This design was run with a modified .lib file in place of the original IHP SG13G2 PDK's. Gate delays, capacitances and power were changed (see the excerpt below), so these are not the results of the original IHP SG13G2. The PDK's .lef, .gds and wire RC files are unchanged.

**config.mk**
```make
export PLATFORM = ihp-sg13g2
export DESIGN_NAME = pipe_add
export DESIGN_NICKNAME = d
export VERILOG_FILES = /design/src/rtl/add_pkg.sv /design/src/rtl/pipe_add_slice.sv /design/src/rtl/pipe_add.sv
export SDC_FILE = /design/constraint.sdc
export NUM_CORES = 1
export LEC_CHECK = 0
export ABC_AREA = 1
export BUFFER_PORTS_ARGS = -buffer_cell sg13g2_buf_2
export CAP_MARGIN = 20
export CORE_ASPECT_RATIO = 0.75
export CORE_MARGIN = 20
export CORE_UTILIZATION = 53
export CTS_CLUSTER_SIZE = 6
export DETAILED_ROUTE_END_ITERATION = 7
export LIB_FILES = /design/modified/sg13g2_stdcell_typ_1p20V_25C.lib
export PLACE_DENSITY = 0.84
export SLEW_MARGIN = 5
export SYNTH_ARGS = -nofsm -noshare
export SYNTH_HDL_FRONTEND = slang
export SYNTH_SLANG_ARGS = --single-unit
```
**constraint.sdc**
```tcl
create_clock -name clk -period 3.6 [get_ports clk]
set_clock_uncertainty 0.2 [all_clocks]
set_input_delay 0.36 -clock clk [delete_from_list [all_inputs] [get_ports clk]]
set_output_delay 0.36 -clock clk [all_outputs]
set_load 0.1 [all_outputs]
```
**src/rtl/add_pkg.sv**
```systemverilog
// Shared add/subtract encoding and small arithmetic helpers for the pipelined adder.
package add_pkg;

  typedef enum logic {
    ADD = 1'b0,
    SUB = 1'b1
  } op_e;

  // Subtraction is a + ~b + !borrow_in, so the incoming carry inverts in SUB mode.
  function automatic logic eff_carry_in(input op_e op, input logic carry);
    case (op)
      ADD:     eff_carry_in = carry;
      SUB:     eff_carry_in = ~carry;
      default: eff_carry_in = carry;
    endcase
  endfunction

  function automatic logic signed_ovf(input logic a_msb, input logic b_msb, input logic s_msb);
    signed_ovf = (a_msb == b_msb) && (s_msb != a_msb);
  endfunction

endpackage

```
**src/rtl/pipe_add_slice.sv**
```systemverilog
// One SLICE_W-bit adder slice with its carry-out captured for the next pipeline stage.
module pipe_add_slice #(
  parameter int SLICE_W = 8
) (
  input  logic               clk,
  input  logic               rst,
  input  logic               i_en,
  input  logic [SLICE_W-1:0] i_a,
  input  logic [SLICE_W-1:0] i_b,
  input  logic               i_cin,
  output logic [SLICE_W-1:0] o_sum,
  output logic               o_cout
);

  logic [SLICE_W:0] w_sum;
  logic             r_cout;

  // Slice sum including the carry into the next slice.
  always_comb begin
    w_sum = {1'b0, i_a} + {1'b0, i_b} + {{SLICE_W{1'b0}}, i_cin};
  end

  // Carry register feeding the next stage; holds while the pipeline is stalled.
  always_ff @(posedge clk) begin
    if (rst) begin
      r_cout <= 1'b0;
    end else if (i_en) begin
      r_cout <= w_sum[SLICE_W];
    end else begin
      r_cout <= r_cout;
    end
  end

  assign o_sum  = w_sum[SLICE_W-1:0];
  assign o_cout = r_cout;

endmodule

```
**src/rtl/pipe_add.sv**
```systemverilog
// Carry-pipelined adder/subtractor: one WIDTH/STAGES slice per stage, operands skewed
// forward, lower result slices deskewed so each transaction leaves in one piece.
module pipe_add
  import add_pkg::*;
#(
  parameter int WIDTH  = 32,
  parameter int STAGES = 4
) (
  input  logic             clk,
  input  logic             rst,
  input  logic             in_valid,
  output logic             in_ready,
  input  logic [WIDTH-1:0] a,
  input  logic [WIDTH-1:0] b,
  input  logic             cin,
  input  logic             sub,
  output logic             out_valid,
  input  logic             out_ready,
  output logic [WIDTH-1:0] result,
  output logic             cout,
  output logic             ovf
);

  localparam int SW = WIDTH / STAGES;

  logic             w_stall;
  logic             w_en;
  logic [WIDTH-1:0] w_b_eff;
  logic             w_cin_eff;
  logic             r_vld   [STAGES];
  logic [WIDTH-1:0] r_res   [STAGES];
  logic             w_carry [STAGES];
  logic             r_ovf;

  // A stall freezes every stage at once, so in_ready is simply its complement.
  assign w_stall  = r_vld[STAGES-1] && !out_ready;
  assign w_en     = !w_stall;
  assign in_ready = w_en;

  // Effective B operand: inverted when subtracting.
  always_comb begin
    case (op_e'(sub))
      SUB:     w_b_eff = ~b;
      ADD:     w_b_eff = b;
      default: w_b_eff = b;
    endcase
  end

  assign w_cin_eff = eff_carry_in(op_e'(sub), cin);

  for (genvar k = 0; k < STAGES; k++) begin : g_stg
    localparam int OPW = WIDTH - k * SW;

    logic [OPW-1:0]   w_a_op;
    logic [OPW-1:0]   w_b_op;
    logic             w_cin;
    logic             w_vld_in;
    logic [SW-1:0]    w_sum;
    logic [WIDTH-1:0] w_res_prev;
    logic [WIDTH-1:0] w_res_next;

    if (k == 0) begin : g_src
      assign w_a_op     = a;
      assign w_b_op     = w_b_eff;
      assign w_cin      = w_cin_eff;
      assign w_vld_in   = in_valid;
      assign w_res_prev = '0;
    end else begin : g_src
      logic [OPW-1:0] r_a;
      logic [OPW-1:0] r_b;

      // Operand bits not yet consumed travel with their transaction; no reset needed.
      always_ff @(posedge clk) begin
        if (w_en) begin
          r_a <= g_stg[k-1].w_a_op[OPW+SW-1:SW];
          r_b <= g_stg[k-1].w_b_op[OPW+SW-1:SW];
        end else begin
          r_a <= r_a;
          r_b <= r_b;
        end
      end

      assign w_a_op     = r_a;
      assign w_b_op     = r_b;
      assign w_cin      = w_carry[k-1];
      assign w_vld_in   = r_vld[k-1];
      assign w_res_prev = r_res[k-1];
    end

    pipe_add_slice #(
      .SLICE_W (SW)
    ) u_slice (
      .clk    (clk),
      .rst    (rst),
      .i_en   (w_en),
      .i_a    (w_a_op[SW-1:0]),
      .i_b    (w_b_op[SW-1:0]),
      .i_cin  (w_cin),
      .o_sum  (w_sum),
      .o_cout (w_carry[k])
    );

    // Merge this stage's slice into the result bits already finished upstream.
    always_comb begin
      w_res_next              = w_res_prev;
      w_res_next[k*SW +: SW]  = w_sum;
    end

    // Stage valid and partial-result register.
    always_ff @(posedge clk) begin
      if (rst) begin
        r_vld[k] <= 1'b0;
        r_res[k] <= '0;
      end else if (w_en) begin
        r_vld[k] <= w_vld_in;
        r_res[k] <= w_res_next;
      end else begin
        r_vld[k] <= r_vld[k];
        r_res[k] <= r_res[k];
      end
    end

    if (k == STAGES - 1) begin : g_last
      // Signed overflow is decided by the top slice, alongside the final carry.
      always_ff @(posedge clk) begin
        if (rst) begin
          r_ovf <= 1'b0;
        end else if (w_en) begin
          r_ovf <= signed_ovf(w_a_op[SW-1], w_b_op[SW-1], w_sum[SW-1]);
        end else begin
          r_ovf <= r_ovf;
        end
      end
    end
  end

  assign out_valid = r_vld[STAGES-1];
  assign result    = r_res[STAGES-1];
  assign cout      = w_carry[STAGES-1];
  assign ovf       = r_ovf;

endmodule

```
**ihp-sg13g2_excerpts/config.mk**
```make
# From ihp-sg13g2/config.mk (excerpt)
# The design's config.mk overrides what is set with ?=.
export DONT_USE_CELLS += \
sg13g2_lgcp_1 \
sg13g2_sighold \
sg13g2_slgcp_1 \
sg13g2_dfrbp_2
export IO_PLACER_V ?= Metal2
export IO_PLACER_H ?= Metal3
export CORE_MARGIN ?= 17.5
export PLACE_DENSITY ?= 0.65
export MIN_ROUTING_LAYER    ?= Metal2
export MAX_ROUTING_LAYER    ?= Metal5
```
**ihp-sg13g2_excerpts/tech.lef**
```lef
# From ihp-sg13g2/lef/sg13g2_tech.lef (excerpt)
LAYER Metal2
  TYPE ROUTING ;
  DIRECTION VERTICAL ;
  PITCH 0.48 ;
  WIDTH 0.20 ;
END Metal2
LAYER Metal3
  TYPE ROUTING ;
  DIRECTION HORIZONTAL ;
  PITCH 0.42 ;
  WIDTH 0.20 ;
END Metal3
LAYER Metal4
  TYPE ROUTING ;
  DIRECTION VERTICAL ;
  PITCH 0.48 ;
  WIDTH 0.20 ;
END Metal4
LAYER Metal5
  TYPE ROUTING ;
  DIRECTION HORIZONTAL ;
  PITCH 0.42 ;
  WIDTH 0.20 ;
END Metal5
# From ihp-sg13g2/lef/sg13g2_stdcell.lef (excerpt)
SITE CoreSite
  CLASS CORE ;
  SIZE 0.48 BY 3.78 ;
END CoreSite
```
**ihp-sg13g2_excerpts/setRC.tcl**
```tcl
# From ihp-sg13g2/setRC.tcl (excerpt)
# Resistance in kohm and capacitance in pF, per um of wire. Final timing uses extracted values instead.
set_layer_rc -layer Metal2 -resistance 2.53519E-03 -capacitance 1.69121E-04
set_layer_rc -layer Metal3 -resistance 1.54329E-03 -capacitance 1.82832E-04
set_layer_rc -layer Metal4 -resistance 6.31424E-04 -capacitance 1.66454E-04
set_layer_rc -layer Metal5 -resistance 6.84051E-04 -capacitance 8.57431E-05
set_wire_rc -signal -resistance 2.07259E-03 -capacitance 1.73072E-04
set_wire_rc -clock -resistance 2.48603E-03 -capacitance 1.44812E-04
```
**ihp-sg13g2_excerpts/modified/cells.lib**
```liberty
/* modified .lib: these are not the original PDK's values */
/* An excerpt, not the whole library; the values are the modified ones that the flow read. It holds,
   for a selection of cell families, the type with the most instances after synthesis of the first
   run. Some cells of the worst setup path after synthesis of the first run are included. Delay
   tables are given for some arcs of that path, cut to the rows and columns near its slews and
   loads. The other tables are samples, cut to their first index points. Other cells, attributes and
   tables are omitted. */
/* /design/modified/sg13g2_stdcell_typ_1p20V_25C.lib (modified) */
library (sg13g2_stdcell_typ_1p20V_25C) {
  delay_model : table_lookup;
  capacitive_load_unit (1,pf);
  leakage_power_unit : "1pW";
  time_unit : "1ns";
  voltage_unit : "1V";
  nom_voltage : 1.2;
  power_lut_template (POWER_7x7ds1) {
    variable_1 : input_transition_time;
    variable_2 : total_output_net_capacitance;
  }
  lu_table_template (TIMING_DELAY_7x7ds1) {
    variable_1 : input_net_transition;
    variable_2 : total_output_net_capacitance;
  }
  power_lut_template (passive_POWER_7x1ds1) {
    variable_1 : input_transition_time;
  }
  cell (sg13g2_buf_1) {
    area : 7.2576;
    cell_leakage_power : 170.991;
    pin (X) {
      direction : "output";
      function : "A";
      timing () {
        related_pin : "A";
        timing_sense : positive_unate;
        timing_type : combinational;
        cell_rise (TIMING_DELAY_7x7ds1) {
          index_1 ("0.0186, 0.0966, 0.174");
          index_2 ("0.001, 0.0234, 0.039, 0.0648, 0.108, 0.18");
          values ( \
            "0.0392637, 0.0910989, 0.125524, 0.182347, 0.277266, 0.435462", \
            "0.0655497, 0.11789, 0.152371, 0.209105, 0.304169, 0.462289", \
            "0.0819925, 0.134915, 0.169331, 0.22616, 0.321097, 0.479457" \
          );
        }
      }
    }
    pin (A) {
      direction : "input";
      capacitance : 0.00199178;
    }
  }
  cell (sg13g2_dfrbpq_1) {
    area : 48.9888;
    cell_leakage_power : 663.671;
    pin (Q) {
      direction : "output";
      function : "IQ";
      timing () {
        related_pin : "CLK";
        timing_sense : non_unate;
        timing_type : rising_edge;
        cell_fall (TIMING_DELAY_7x7ds1) {
          index_1 ("0.0186, 0.0966, 0.174");
          index_2 ("0.0648, 0.108");
          values ( \
            "0.358022, 0.471779", \
            "0.403054, 0.516631", \
            "0.43304, 0.546613" \
          );
        }
      }
    }
    pin (CLK) {
      direction : "input";
      capacitance : 0.00310204;
      internal_power () {
        rise_power (passive_POWER_7x1ds1) {
          index_1 ("0.0186, 0.0966, 0.174");
          values ( \
            "0.0171225, 0.0165238, 0.0165647" \
          );
        }
      }
    }
    pin (D) {
      direction : "input";
      capacitance : 0.00158997;
    }
    pin (RESET_B) {
      direction : "input";
      capacitance : 0.00569706;
    }
    ff (IQ,IQN) {
      clear : "RESET_B'";
      clocked_on : "CLK";
      next_state : "D";
    }
  }
  cell (sg13g2_inv_1) {
    area : 5.4432;
    cell_leakage_power : 87.5744;
    pin (Y) {
      direction : "output";
      function : "!(A)";
      timing () {
        related_pin : "A";
        timing_sense : negative_unate;
        timing_type : combinational;
        cell_rise (TIMING_DELAY_7x7ds1) {
          index_1 ("0.0186, 0.0966, 0.174");
          index_2 ("0.001, 0.0234");
          values ( \
            "0.0275567, 0.113762", \
            "0.0533768, 0.170688", \
            "0.0662755, 0.21578" \
          );
        }
      }
    }
    pin (A) {
      direction : "input";
      capacitance : 0.00243733;
    }
  }
  cell (sg13g2_mux2_1) {
    area : 18.144;
    cell_leakage_power : 278.363;
    pin (X) {
      direction : "output";
      function : "(!S*A0)+(S*A1)";
      timing () {
        related_pin : "A0";
        timing_sense : positive_unate;
        timing_type : combinational;
        cell_rise (TIMING_DELAY_7x7ds1) {
          index_1 ("0.0186, 0.0966, 0.174");
          index_2 ("0.001, 0.0234, 0.039");
          values ( \
            "0.1112, 0.2106, 0.27308", \
            "0.161187, 0.261055, 0.32367", \
            "0.195202, 0.296327, 0.359144" \
          );
        }
      }
    }
    pin (A0) {
      direction : "input";
      capacitance : 0.00255811;
    }
    pin (A1) {
      direction : "input";
      capacitance : 0.00265384;
    }
    pin (S) {
      direction : "input";
      capacitance : 0.00464629;
    }
  }
  cell (sg13g2_nand2_1) {
    area : 7.2576;
    cell_leakage_power : 155.992;
    pin (Y) {
      direction : "output";
      function : "!(A*B)";
      timing () {
        related_pin : "B";
        timing_sense : negative_unate;
        timing_type : combinational;
        cell_rise (TIMING_DELAY_7x7ds1) {
          index_1 ("0.174, 0.3294, 0.6408");
          index_2 ("0.001, 0.0234");
          values ( \
            "0.0507722, 0.129437", \
            "0.06472, 0.17121", \
            "0.0818171, 0.232112" \
          );
        }
      }
      internal_power () {
        related_pin : "B";
        rise_power (POWER_7x7ds1) {
          index_1 ("0.0186, 0.0966, 0.174");
          index_2 ("0.001, 0.0234, 0.039");
          values ( \
            "0.00299231, 0.00321864, 0.00318078", \
            "0.0027583, 0.00300982, 0.00301779", \
            "0.00293676, 0.00291522, 0.00297214" \
          );
        }
      }
    }
    pin (A) {
      direction : "input";
      capacitance : 0.00279935;
    }
    pin (B) {
      direction : "input";
      capacitance : 0.00288878;
    }
  }
  cell (sg13g2_o21ai_1) {
    area : 9.072;
    cell_leakage_power : 182.362;
    pin (Y) {
      direction : "output";
      function : "!((A1+A2)*B1)";
      timing () {
        related_pin : "A1";
        timing_sense : negative_unate;
        timing_type : combinational;
        cell_rise (TIMING_DELAY_7x7ds1) {
          index_1 ("0.0186, 0.0966, 0.174");
          index_2 ("0.001, 0.0234");
          values ( \
            "0.0608258, 0.203501", \
            "0.086767, 0.232989", \
            "0.103634, 0.258226" \
          );
        }
      }
      internal_power () {
        related_pin : "B1";
        rise_power (POWER_7x7ds1) {
          index_1 ("0.0186, 0.0966, 0.174");
          index_2 ("0.001, 0.0234");
          values ( \
            "0.00267552, 0.00348686", \
            "0.00243322, 0.00311398", \
            "0.00266747, 0.00288545" \
          );
        }
      }
    }
    pin (A1) {
      direction : "input";
      capacitance : 0.00380985;
    }
    pin (A2) {
      direction : "input";
      capacitance : 0.00377488;
    }
    pin (B1) {
      direction : "input";
      capacitance : 0.00362688;
    }
  }
  cell (sg13g2_or2_1) {
    area : 9.072;
    cell_leakage_power : 132.129;
    pin (X) {
      direction : "output";
      function : "(A+B)";
      timing () {
        related_pin : "A";
        timing_sense : positive_unate;
        timing_type : combinational;
        cell_rise (TIMING_DELAY_7x7ds1) {
          index_1 ("0.0186, 0.0966, 0.174");
          index_2 ("0.001, 0.0234");
          values ( \
            "0.0484754, 0.105213", \
            "0.0804361, 0.137624", \
            "0.101047, 0.158983" \
          );
        }
      }
    }
    pin (A) {
      direction : "input";
      capacitance : 0.00239469;
    }
    pin (B) {
      direction : "input";
      capacitance : 0.00222821;
    }
  }
  cell (sg13g2_tiehi) {
    area : 7.2576;
    cell_leakage_power : 58.6468;
    pin (L_HI) {
      direction : "output";
      function : "1";
    }
  }
  cell (sg13g2_xor2_1) {
    area : 14.5152;
    cell_leakage_power : 247.655;
    pin (X) {
      direction : "output";
      function : "(A^B)";
      timing () {
        related_pin : "A";
        timing_sense : non_unate;
        timing_type : combinational;
        cell_rise (TIMING_DELAY_7x7ds1) {
          index_1 ("0.0186, 0.0966");
          index_2 ("0.001, 0.0234");
          values ( \
            "0.0775186, 0.25168", \
            "0.115288, 0.295372" \
          );
        }
      }
    }
    pin (A) {
      direction : "input";
      capacitance : 0.00448131;
    }
    pin (B) {
      direction : "input";
      capacitance : 0.00400578;
    }
  }
}
```
Results with the modified .lib:
# --- Word level (Yosys, flattened, before mapping) ---
# Memory sizes are Yosys's and may differ from the RTL's.
# Index checks and enable logic that the tools add are counted.
totals:
  rom_bits: 0
  mem_bits_rw: 132
  in_bits: 70
  memories: 2
  latchBits: 0
  regBits: 101
  output_inout_bits: 36
memory_table:
  columns: ["memory", "words", "width", "read_ports", "rd_ports_with_merged_regs", "wr", "line", "text"]
  rows:
  - ["r_res", 4, 32, 4, 0, 4, "pipe_add.sv:31", "logic [WIDTH-1:0] r_res [STAGES];"]
  - ["r_vld", 4, 1, 4, 0, 4, "pipe_add.sv:30", "logic r_vld [STAGES];"]
op_classes:
  n_div: 0
  add_sub_neg: 8
  n_eq_ne: 2
  n_mul: 0
  mux: 26
  bitwise_logic: 19
  n_reduce_logical: 4
  shifts: 0
  order_cmp: 0
op_table:
  columns: ["operator", "count"]
  rows:
  - ["32-bit two-way mux", 8]
  - ["32-bit case mux with 2 select lines", 1]
  - ["8-bit by 8-bit adder with 9-bit output", 4]
  - ["9-bit by 1-bit adder with 9-bit output", 4]
  - ["32-bit inverter", 1]
  - ["1-bit two-way mux", 16]
  - ["1-bit bitwise OR", 16]
  - ["1-bit logical AND", 2]
  - ["1-bit logical NOT", 2]
  - ["1-bit inverter", 2]
  - ["1-bit case mux with 2 select lines", 1]
  - ["1-bit equality test", 1]
  - ["1-bit != test", 1]

# --- Logic depth before layout (Yosys ltp) ---
# Gate-level depths: netlist of the first run.
depth:
  word_depth: 7
  mapped_depth: 22
  depth_no_buf: 22

# --- Cells and area by module ---
# From an unflattened synthesis of the first run, not the netlist that was laid out.
hier_totals:
  cells_unflattened: 1085
  area_unflattened_um2: 17053.5
by_module_without_submodules:
  columns: ["module", "area_each_um2", "seq_area_each_um2", "cells_per_inst", "instances"]
  rows:
  - ["pipe_add", 14317.4, 8867.0, 789, 1]
  - ["pipe_add_slice", 684.0, 49.0, 74, 4]

# --- Worst setup path before layout of the first run ---
# No wires, ideal clock.
synth_timing:
  kind: "reg-to-output"
  from: "mem r_vld[3]"
  to: "out in_ready"
  arrival_time_ps: 1248
  n_path_buf: 4
  path_stages_with_launch: 6
  required_time_ps: 3040
  slack_ps: 1792
  cell_sequence: "dfrbpq_1 -> nand2_1 -> buf_1 -> buf_1 -> buf_1 -> buf_1"
synth_rtl:
  columns: ["item", "line", "text"]
  rows:
  - ["start: declaration", "pipe_add.sv:30", null]
  - ["end: declaration", "pipe_add.sv:12", "output logic in_ready,"]

# --- Use of the excerpt's cells after synthesis of the first run ---
synth_cells_by_type:
  columns: ["cell", "count", "area_um2"]
  rows:
  - ["nand2_1", 198, 1437.0]
  - ["dfrbpq_1", 185, 9062.9]
  - ["o21ai_1", 137, 1242.9]
  - ["inv_1", 75, 408.2]
  - ["mux2_1", 39, 707.6]
  - ["buf_1", 35, 254.0]
  - ["xor2_1", 33, 479.0]
  - ["or2_1", 26, 235.9]
  - ["tiehi", 1, 7.3]
  - ["types not in the excerpt (9)", 118, 1342.7]
  - ["total", 847, 15177.5]

# --- Worst setup path after synthesis of the first run, arc by arc ---
# No wires, ideal clock.
synth_path_start:
  kind: "reg-to-output"
  launch_clock_arrival_ns: 0.0000
synth_path_arcs:
  columns: ["cell", "pins", "edges", "input_transition_ns", "output_load_pF", "cell_delay_ns", "out_arrival_ns"]
  rows:
  - ["dfrbpq_1", "CLK -> Q", "rise -> fall", 0.0000, 0.1028, 0.4473, 0.4473]
  - ["nand2_1", "B -> Y", "fall -> rise", 0.3756, 0.0020, 0.0724, 0.5197]
  - ["buf_1", "A -> X", "rise -> rise", 0.0596, 0.0134, 0.0819, 0.6016]
  - ["buf_1", "A -> X", "rise -> rise", 0.0512, 0.0442, 0.1482, 0.7498]
  - ["buf_1", "A -> X", "rise -> rise", 0.1483, 0.0259, 0.1348, 0.8847]
  - ["buf_1", "A -> X", "rise -> rise", 0.0906, 0.1359, 0.3633, 1.2480]
synth_path_end:
  arrival_time_ns: 1.2480
  required_time_ns: 3.0400
  slack_ns: 1.7920

Results with the modified .lib:
==> results of run 1 <==
-- worst max-delay path, delay by kind of cell (launching register included) --
kind                   cells  cell delay (ps)
buffers and inverters      6              870
DFF                        1              210
and+or+nand+nor            2              160
AOI/OAI and AO/OA          1               40
-- routing by layer --
layer | part of all wire [%] | wire length, µm | vias up
Metal1 | - | - | 3401
Metal2 | 54 | 13990 | 2540
Metal3 | 45 | 11750 | 74
Metal4 | 1.5 | 382 | 2
Metal5 | 0.015 | 4 | -
-- through the flow --
step,total power [W],cell area [µm²],std cells
2_1_floorplan,0.005211,16510,1031
3_3_place_gp,0.005340,17520,1151
3_5_place_dp,0.005363,17520,1151
4_1_cts,0.007905,19120,1207
5_1_grt,0.008058,19120,1207
6_report,0.007885,19120,1207
-- where the power goes --
part,total [W],internal (W),switching [W]
registers,0.00472,0.00465,0.0000683
logic,0.000617,0.000264,0.000353
clock network,0.00255,0.00191,0.000636
-- cells in the final DEF (no fill, tap or decap), drive strengths merged --
master    n
mux2     39
xnor2    27
buf     215
or2      26
o21ai   137
tiehi   185
inv      75
nand2   234
dfrbpq  185
nand3    40
xor2     33
nand2b    8
nand3b    2
nand4     1
-- worst paths after layout --
| kind | end | cells after the start | startpoint | slack [ps] |
|---|---|---|---|---|
| worst max-delay path | g_stg[3].g_src.r_a[0] | 9 | r_vld[3] | 1940 |
| worst min-delay path | g_stg[1].g_src.r_a[11] | 3 | a[19] | 40 |
| worst max register to register | g_stg[3].g_src.r_a[0] | 9 | r_vld[3] | 1940 |
| worst min register to register | r_res[2][12] | 2 | r_res[1][12] | 100 |
-- cell families after synthesis --
kind of cell    share of synthesized area [%]
mux                                     4.662
other cells                           0.04782
compound gates                          8.189
xor+xnor                                5.738
simple gates                            16.71
flops                                   59.71
buf+inv                                 4.937
-- state kept, by name, indices dropped and copies added, names as in the netlist --
signal and count:
g_stg.u_slice.o_cout 4, ovf 1, r_res 80, g_stg.g_src.r_a 48, r_vld 4, g_stg.g_src.r_b 48
-- area by class of cell --
type                            count  area share (%)
Sequential cell                   185           47.40
Clock buffer                       56           8.397
Timing Repair Buffer              159           7.031
Inverter                           75           2.135
Multi-Input combinational cell    547           28.02
Tie cell                          185           7.022
==> flow_metrics.py, run 1 <==
metrics = {
    "logic_synthesis": {
        "yosysTopAreaCellShare_pct": 59.71,
        "syn_avg_cell_area_um2": 17.92,
        "yosys-top-cells-count": "198 x sg13g2_nand2_1, 185 x sg13g2_dfrbpq_1, 137 x sg13g2_o21ai_1, 75 x sg13g2_inv_1, 40 x sg13g2_nand3_1",
        "ys_seq_elements": 185,
        "synth_cells": 847,
        "synth_top_area_cell": "sg13g2_dfrbpq_1",
        "synth_cell_type_count": 18,
        "ys_top_cells_by_area": "sg13g2_dfrbpq_1 60%, sg13g2_nand2_1 9.5%, sg13g2_o21ai_1 8.2%",
        "synth.most_common_cell": "sg13g2_nand2_1",
        "syn-cell-area_um2": 15180,
        "synth-seq-area-share_pct": 59.71,
        "yosysWarnings": 1,
        "ys_dominant_reg_cell": "sg13g2_dfrbpq_1",
    },
    "global_routing": {
        "grt.metal2_usage_pct": 19.60,
        "grt_remaining_overflow": 0,
        "first_global_vias": 6396,
        "grt_antenna_before_repair": 0,
        "grt-busiest-layer": "Metal2",
        "groute.usage.overall_pct": 8.071,
        "gr-usage-metal3_pct": 13.36,
        "grt_first_pass_wirelength_um": 40780,
        "grt_max_degree": 17,
        "global_route.usage.metal4_pct": 0.04084,
    },
    "sta": {
        "finalCritPeriodShare_pct": 46.20,
        "hold-worst-slack_ps": 37.29,
        "finalSetupViolations": 0,
        "pins_over_their_fanout_limit": 1,
        "setup_ws_ps": 1937,
        "max-slew-margin-rel_pct": 92.23,
        "timing.setup.tns_ps": 0,
        "fmaxAchievable_ghz": 0.6013,
        "grt_setup_unrepaired": "no",
        "finalHoldViolCount": 0,
        "report.final.slew_viol_count": 0,
        "slew_at_the_pin_closest_to_its_max_slew_limit_ps": 194.9,
        "post-route-min-period_ps": 1663,
    },
    "cts": {
        "htree_levels": 5,
        "postCtsSetupRepairBufs": 0,
        "post_cts_hold_buffer_count": 0,
        "cts-root-buf": "sg13g2_buf_8",
        "post_cts.resized_instances": 0,
        "clkTransAtPathRegs_ps": 20,
        "tritoncts_clock_tree": "done",
        "cts_inserted_buffers": 49,
        "insertion_delay_ps": 270,
        "clkSinkCount": 185,
        "longest_clk_path_bufs": 3,
    },
    "layout": {
        "seqCellArea_um2": 9063,
        "multiInputGateArea_um2": 5358,
        "area_delta_synth_final_pct": 25.99,
        "insertedDiodeCount": 0,
        "design.final.nets": 1272,
        "fillCellCount": 1309,
        "drive_gt1_share_pct": 16.32,
        "postLayoutCoreUtil_pct": 68.31,
    },
    "routing": {
        "drc": 0,
        "drt_first_iter_violations": 262,
        "drtAntennaViolNets": 0,
        "wl_per_cell_um": 21.65,
        "route.detailed.vias_per_inst": 4.985,
        "routed-via-count": 6017,
        "detailedRoute.firstPassIterationCount": 4,
        "drt_wl_total_um": 26130,
    },
    "floorplanning": {
        "chip_width_um": 235.4,
        "site_row_count": 38,
        "core_um2": 27990,
        "ioPinCount": 106,
        "die_area_um2": 43910,
        "n_tap_cell": 0,
        "initial_utilization_pct": 54.22,
        "die_h_um": 186.6,
    },
    "worst_setup_path": {
        "crit_slowest_cell": "sg13g2_dfrbpq_1",
        "worst_setup_path_start_kind": "flip-flop",
        "crit_chain": "nand2_1, inv_1, buf_1, buf_1, buf_1, buf_1, buf_1, nand2_1, o21ai_1",
        "worst_path_most_repeated_cell": "sg13g2_buf_1",
        "timing.critical_path.slowest_cell_delay_ps": 210,
        "worst_setup_path_end_kind": "flip-flop",
        "worst_path_arrival_time_ps": 1570,
        "required_ps": 3510,
        "crit_type": "reg2reg",
        "critical_path_peak_fanout": 8,
    },
    "placement": {
        "dpl.hpwl_um": 20300,
        "dp_slack_ps": 1734,
        "place.port_buffers": 105,
        "rd_place_congestion": 0.5099,
    },
    "worst_hold_path": {
        "worst_min_delay_path_category": "in2reg",
    },
    "run": {
        "max_cap_viol_count": 0,
    },
    "power_and_ir_drop": {
        "vdd_ir_drop_max_uv": 10600,
        "power.density_cell_area_nw_per_um2": 412.3,
        "power_leakage_nw": 797.0,
    },
    "outcome": {
        "violations": "max-fanout violations",
        "status": "finished with violations",
    },
}
Note: power is estimated with default switching activity, not from simulation.
==> run 2: changes to the inputs <==
==> constraint.sdc (replaced) <==
create_clock -name clk -period 1.65 [get_ports clk]
set_clock_uncertainty 0.2 [all_clocks]
set_input_delay 0.165 -clock clk [delete_from_list [all_inputs] [get_ports clk]]
set_output_delay 0.165 -clock clk [all_outputs]
set_load 0.1 [all_outputs]
Results with the modified .lib:
==> run 2 against run 1 <==
  * The run still ends with max-fanout violations unresolved
  * Global-route usage up 0.27 points
  * Clock-buffer cell count unchanged
  * Flip-flop and latch count unchanged
  * Wire length up 2.9%
  * Clock power up 120%
  * Die area unchanged
  * Cell count up 6.4%
  * Critical path type is now in2reg
  * Critical endpoint is now r_res[0][7]
==> flow_metrics.py, run 2 (synthesis gave the netlist of run 1 again) <==
metrics = {
    "sta": {
        "post-route-min-period_ps": 1602,
        "finalCritPeriodShare_pct": 97.06,
        "pins_over_their_fanout_limit": 1,
        "slew_at_the_pin_closest_to_its_max_slew_limit_ps": 188.9,
        "fmaxAchievable_ghz": 0.6244,
        "max-slew-margin-rel_pct": 92.47,
        "report.final.slew_viol_count": 0,
        "finalSetupViolations": 0,
        "finalHoldViolCount": 0,
        "timing.setup.tns_ps": 0,
    },
    "worst_setup_path": {
        "cp_num_buf_inv": 3,
        "required_ps": 1580,
        "critical_path_peak_fanout": 3,
        "worst_setup_path_start_kind": "input port",
        "worst_path_most_repeated_cell": "sg13g2_nand2_2",
        "crit_type": "in2reg",
        "crit_slowest_cell": "sg13g2_dlygate4sd3_1",
        "worst_path_arrival_time_ps": 1530,
        "timing.critical_path.slowest_cell_delay_ps": 290,
        "crit_chain": "dlygate4sd3_1, buf_2, nand2b_1, nand2_2, nand3_1, nand2_1, nand2_2, nand2_2, nand2_2, nand2_2, nand2_2, nand2_2, nand2_2, nand2_2, nand2_2, nand2_2, nand2_2, nand3_1, dlygate4sd3_1, nand3_1, nand2_1",
        "worst_setup_path_end_kind": "flip-flop",
        "cpLargestDelayFamily": "simple AND/OR/NAND/NOR gates",
    },
    "worst_hold_path": {
        "worst_min_delay_path_category": "in2reg",
    },
    "layout": {
        "drive_gt1_share_pct": 16.20,
        "design.final.nets": 1349,
        "layout_common_cells": "197 x sg13g2_nand2_1, 185 x sg13g2_tiehi, 184 x sg13g2_dfrbpq_1",
        "largest_register_ffs": 80,
        "area_delta_synth_final_pct": 33.84,
        "mostFrequentLayoutCell": "sg13g2_nand2_1",
        "biggestRegsByFlops": "r_res x80, g_stg.g_src.r_a x48, g_stg.g_src.r_b x48",
        "max_flop_register": "r_res",
        "insertedDiodeCount": 0,
    },
    "cts": {
        "tritoncts_clock_tree": "done",
        "cts_inserted_buffers": 49,
        "cts-root-buf": "sg13g2_buf_8",
        "clkSinkCount": 185,
        "htree_levels": 5,
        "clkTransAtPathRegs_ps": 20,
        "insertion_delay_ps": 270,
        "longest_clk_path_bufs": 3,
    },
    "floorplanning": {
        "ioPinCount": 106,
        "initial_utilization_pct": 54.22,
        "core_um2": 27990,
        "die_h_um": 186.6,
        "die_area_um2": 43910,
        "chip_width_um": 235.4,
        "site_row_count": 38,
        "n_tap_cell": 0,
    },
    "global_routing": {
        "grt_max_degree": 17,
        "grt_remaining_overflow": 0,
        "grt_antenna_before_repair": 0,
        "first_global_vias": 6639,
        "groute.usage.overall_pct": 8.342,
        "grt_first_pass_wirelength_um": 42360,
    },
    "routing": {
        "drc": 0,
        "detailedRoute.firstPassIterationCount": 5,
        "wl_per_cell_um": 20.94,
        "routed-via-count": 6302,
        "drt_wl_total_um": 26890,
        "drt_first_iter_violations": 320,
        "drtAntennaViolNets": 0,
        "route.detailed.vias_per_inst": 4.908,
    },
    "power_and_ir_drop": {
        "p_total_w": 0.01735,
        "vdd_ir_drop_max_uv": 9632,
        "comb_power_share_pct": 8.7,
        "power_frac_clock_pct": 31.9,
        "sequentialPowerShare_pct": 59.4,
        "power.density_cell_area_nw_per_um2": 854.0,
        "switching_share_pct": 13.35,
        "power_leakage_nw": 772.0,
        "p_int_w": 0.01503,
        "power.switching_w": 0.002316,
    },
    "outcome": {
        "status": "finished with violations",
        "violations": "max-fanout violations",
    },
    "run": {
        "max_cap_viol_count": 0,
    },
    "placement": {
        "dpl.hpwl_um": 19910,
        "rd_place_congestion": 0.5076,
        "place.port_buffers": 105,
    },
}
## run 2: cell types whose count changed in the layout (fill, tap and decap cells not counted), sizes merged
| cell | change |
|---|---|
| dlygate4sd3 | +62 |
| buf | +15 |
## run 2: timing repair
item | in CTS | in global routing
endpoints found under the hold margin | 60 | 0
setup buffers | 0 | 8
resized for setup | 0 | 1
endpoints found under the setup margin | 0 | 3
hold buffers | 63 | 0
## run 2: path summary, 6_finish.rpt
check	endpoint	from	depth (start not counted)	slack, ps
min reg2reg	r_res[3][31]	r_res[3][31]	2	110
min	g_stg[1].g_src.r_a[7]	out_ready	5	20
max reg2reg	r_res[3][31]	g_stg[3].g_src.r_a[0]	19	110
max	r_res[0][7]	cin	21	50
## run 2: routing by layer
layer	track usage (%)	routed length, µm
Metal5	0	0
Metal4	0.1532	507
Metal3	12.74	11280
Metal2	21.54	15100
## run 2: metrics by stage
stage	util [%]	instance area (µm²)	cells	worst slack (ps)	hold WS (ps)
finish	72.57	20310	1284	48.46	19.77
global route	72.57	20310	1284	-0.6045	9.453
CTS	72.41	20270	1277	5.609	3.917
detailed placement	63.00	17630	1158	104.9	103.1
global placement	63.00	17630	1158	197.8	98.45
floorplan	-	16510	1031	84.12	62.65
## run 2: power groups by stage
stage | registers, W | logic (W) | clock network (W)
6_report | 0.0103 | 0.00151 | 0.00554
5_1_grt | 0.0103 | 0.00163 | 0.00579
4_1_cts | 0.0103 | 0.00149 | 0.00558
3_5_place_dp | 0.0104 | 0.00135 | 0
3_3_place_gp | 0.0103 | 0.00132 | 0
2_1_floorplan | 0.0106 | 0.000788 | 0
## run 2: final cells by class
cell class	count	area (µm²)
Clock buffer	56	1606
Fill cell	1183	7679
Inverter	75	408.2
Multi-Input combinational cell	547	5362
Sequential cell	185	9065
Tie cell	185	1343
Timing Repair Buffer	236	2531
## run 2: worst register-to-register path: stages, from the launching register on
cell	delay (ps)
sg13g2_dfrbpq_1	260
sg13g2_xor2_1	200
sg13g2_nand2_1	70
sg13g2_nand2_1	50
sg13g2_nand2_2	40
sg13g2_nand2_1	40
sg13g2_nand2_2	30
sg13g2_nand2_1	40
sg13g2_nand2_2	40
sg13g2_nand2_1	50
sg13g2_nand2_2	50
sg13g2_nand2_2	40
sg13g2_nand2_2	40
sg13g2_nand2_2	30
sg13g2_nand2_2	50
sg13g2_nand2_1	40
sg13g2_nand2_1	40
sg13g2_nand2_1	40
sg13g2_nand2_1	40
sg13g2_nand2_1	20
==> run 3: changes to the inputs <==
--- a/config.mk
+++ b/config.mk
@@ -10,11 +10,11 @@
 export CAP_MARGIN = 20
 export CORE_ASPECT_RATIO = 0.75
 export CORE_MARGIN = 20
-export CORE_UTILIZATION = 53
+export CORE_UTILIZATION = 50
 export CTS_CLUSTER_SIZE = 6
 export DETAILED_ROUTE_END_ITERATION = 7
 export LIB_FILES = /design/modified/sg13g2_stdcell_typ_1p20V_25C.lib
-export PLACE_DENSITY = 0.84
+export PLACE_DENSITY = 0.8
 export SLEW_MARGIN = 5
 export SYNTH_ARGS = -nofsm -noshare
 export SYNTH_HDL_FRONTEND = slang
Results with the modified .lib:
==> run 3 against run 2 <==
  * The flow still finishes with violations (max-fanout violations)
  * Cell area down 0.60%
  * Wire length fell by 2.2%
  * Combinational power is essentially flat
  * Critical path depth is 2 lower
  * Worst hold slack gained 9.3 ps
  * Non-clock buffer count fell by 8
  * Register-to-register slack hardly changed
  * Worst setup slack improved by 58 ps
  * Clock-buffer cell count did not move
  * Sequential share of layout area rose by 0.29 points
  * Critical endpoint is now r_res[3][31]
==> flow_metrics.py, run 3 (synthesis gave the netlist of run 1 again) <==
metrics = {
    "sta": {
        "timing.setup.tns_ps": 0,
        "finalSetupViolations": 0,
        "max-slew-margin-rel_pct": 90.58,
        "fmaxAchievable_ghz": 0.6477,
        "slew_at_the_pin_closest_to_its_max_slew_limit_ps": 236.1,
        "grt_setup_unrepaired": "no",
        "hold-worst-slack_ps": 29.07,
        "finalHoldViolCount": 0,
        "post-route-min-period_ps": 1544,
        "finalCritPeriodShare_pct": 93.57,
        "pins_over_their_fanout_limit": 1,
        "report.final.slew_viol_count": 0,
    },
    "floorplanning": {
        "die_h_um": 190.9,
        "die_area_um2": 46040,
        "ioPinCount": 106,
        "core_um2": 29580,
        "n_tap_cell": 0,
        "chip_width_um": 241.2,
        "initial_utilization_pct": 51.31,
        "site_row_count": 39,
    },
    "worst_setup_path": {
        "worst_setup_path_end_kind": "flip-flop",
        "worst_setup_path_start_kind": "flip-flop",
        "setup.worst_path.start": "g_stg[3].g_src.r_a[0]",
        "worst-r2r-cell-count": 19,
        "regToRegStartpoint": "g_stg[3].g_src.r_a[0]",
        "worst_path_arrival_time_ps": 1480,
        "critical_path_peak_fanout": 4,
        "crit_type": "reg2reg",
        "required_ps": 1590,
    },
    "cts": {
        "longest_clk_path_bufs": 3,
        "clkTransAtPathRegs_ps": 20,
        "htree_levels": 5,
        "clkSinkCount": 185,
        "insertion_delay_ps": 270,
        "tritoncts_clock_tree": "done",
        "cts-root-buf": "sg13g2_buf_8",
        "cts_inserted_buffers": 49,
    },
    "layout": {
        "mostFrequentLayoutCell": "sg13g2_nand2_1",
        "largest_register_ffs": 80,
        "insertedDiodeCount": 0,
        "drive_gt1_share_pct": 16.22,
        "layout_common_cells": "197 x sg13g2_nand2_1, 185 x sg13g2_tiehi, 182 x sg13g2_dfrbpq_1",
        "area_delta_synth_final_pct": 33.04,
        "postLayoutCoreUtil_pct": 68.27,
        "biggestRegsByFlops": "r_res x80, g_stg.g_src.r_a x48, g_stg.g_src.r_b x48",
        "max_flop_register": "r_res",
        "design.final.nets": 1341,
    },
    "routing": {
        "route.detailed.vias_per_inst": 4.846,
        "routed-via-count": 6184,
        "drt_wl_total_um": 26300,
        "drtAntennaViolNets": 0,
        "drt_first_iter_violations": 245,
        "wl_per_cell_um": 20.61,
        "detailedRoute.firstPassIterationCount": 4,
        "drc": 0,
    },
    "global_routing": {
        "grt_antenna_before_repair": 0,
        "groute.usage.overall_pct": 7.615,
        "grt_first_pass_wirelength_um": 40950,
        "grt_remaining_overflow": 0,
        "first_global_vias": 6608,
        "grt_max_degree": 17,
    },
    "placement": {
        "dpl.hpwl_um": 19710,
        "place.port_buffers": 105,
        "rd_place_congestion": 0.5209,
    },
    "worst_hold_path": {
        "min-delay-start": "a[0]",
        "min_delay_path_depth": 7,
        "worst_min_delay_path_category": "in2reg",
    },
    "run": {
        "max_cap_viol_count": 0,
    },
    "power_and_ir_drop": {
        "power.density_cell_area_nw_per_um2": 858.4,
        "power_leakage_nw": 869.9,
        "p_total_w": 0.01733,
        "vdd_ir_drop_max_uv": 23380,
    },
    "outcome": {
        "violations": "max-fanout violations",
        "status": "finished with violations",
    },
}
==> run 3: changes by cell type in the layout (fill, tap and decap cells not counted) <==
cell / delta
sg13g2_dlygate4sd3_1: -3
sg13g2_buf_8: -2
sg13g2_buf_4: -1
sg13g2_dfrbpq_2: +2
sg13g2_buf_1: -2
sg13g2_dfrbpq_1: -2
==> run 3: routing by layer <==
layer	routed length (µm)	vias to the layer above	global-route usage, %
Metal3	11720	63	12.42
Metal5	0	-	0
Metal2	14290	2593	18.67
Metal1	-	3528	-
Metal4	289	0	0.05725
==> run 3: worst paths after layout <==
kind	slack [ps]	to
setup / recovery	110	r_res[3][31]
hold / removal	30	r_res[0][0]
setup reg to reg	110	r_res[3][31]
hold reg to reg	100	g_stg[3].u_slice.o_cout
==> run 3: layout make-up <==
class	instances	area [µm²]
fill	1355	9386
tie	185	1343
inverter	75	408.2
timing repair buffer	228	2406
sequential	185	9068
clock buffer	56	1606
multi-input combinational	547	5362
==> run 3: metrics by stage <==
| step | instance area (µm²) | std cells | setup WS, ps |
|---|---|---|---|
| finish | 20190 | 1276 | 106.1 |
| global route | 20190 | 1276 | 5.896 |
| CTS | 20170 | 1273 | 22.43 |
| detailed placement | 17590 | 1157 | 131.1 |
| global placement | 17590 | 1157 | 209.6 |
| floorplan | 16510 | 1031 | 84.12 |
==> run 3: timing repair <==
action / 4_1_cts / 5_1_grt
setup endpoints to repair: 0 / 4
hold endpoints to repair: 59 / 0
setup buffers: 0 / 4
hold buffers: 60 / 0
resized for setup: 0 / 3
==> run 3: worst max-delay path, stage by stage, from the launching register on <==
cell and delay, ps:
sg13g2_dfrbpq_1 250, sg13g2_xor2_1 190, sg13g2_nand2_1 80, sg13g2_nand2_1 60, sg13g2_nand2_2 40, sg13g2_nand2_1 40, sg13g2_nand2_2 40, sg13g2_nand2_1 50
sg13g2_nand2_2 40, sg13g2_nand2_1 40, sg13g2_nand2_2 40, sg13g2_nand2_2 40, sg13g2_nand2_2 40, sg13g2_nand2_2 30, sg13g2_nand2_2 50, sg13g2_nand2_1 40
sg13g2_nand2_1 40, sg13g2_nand2_1 30, sg13g2_nand2_1 30, sg13g2_nand2_1 20
==> run 3: where the power goes <==
part / internal, W / switching (W)
clock network: 0.00417 / 0.00139
registers: 0.0102 / 0.000138
logic: 0.000691 / 0.000791
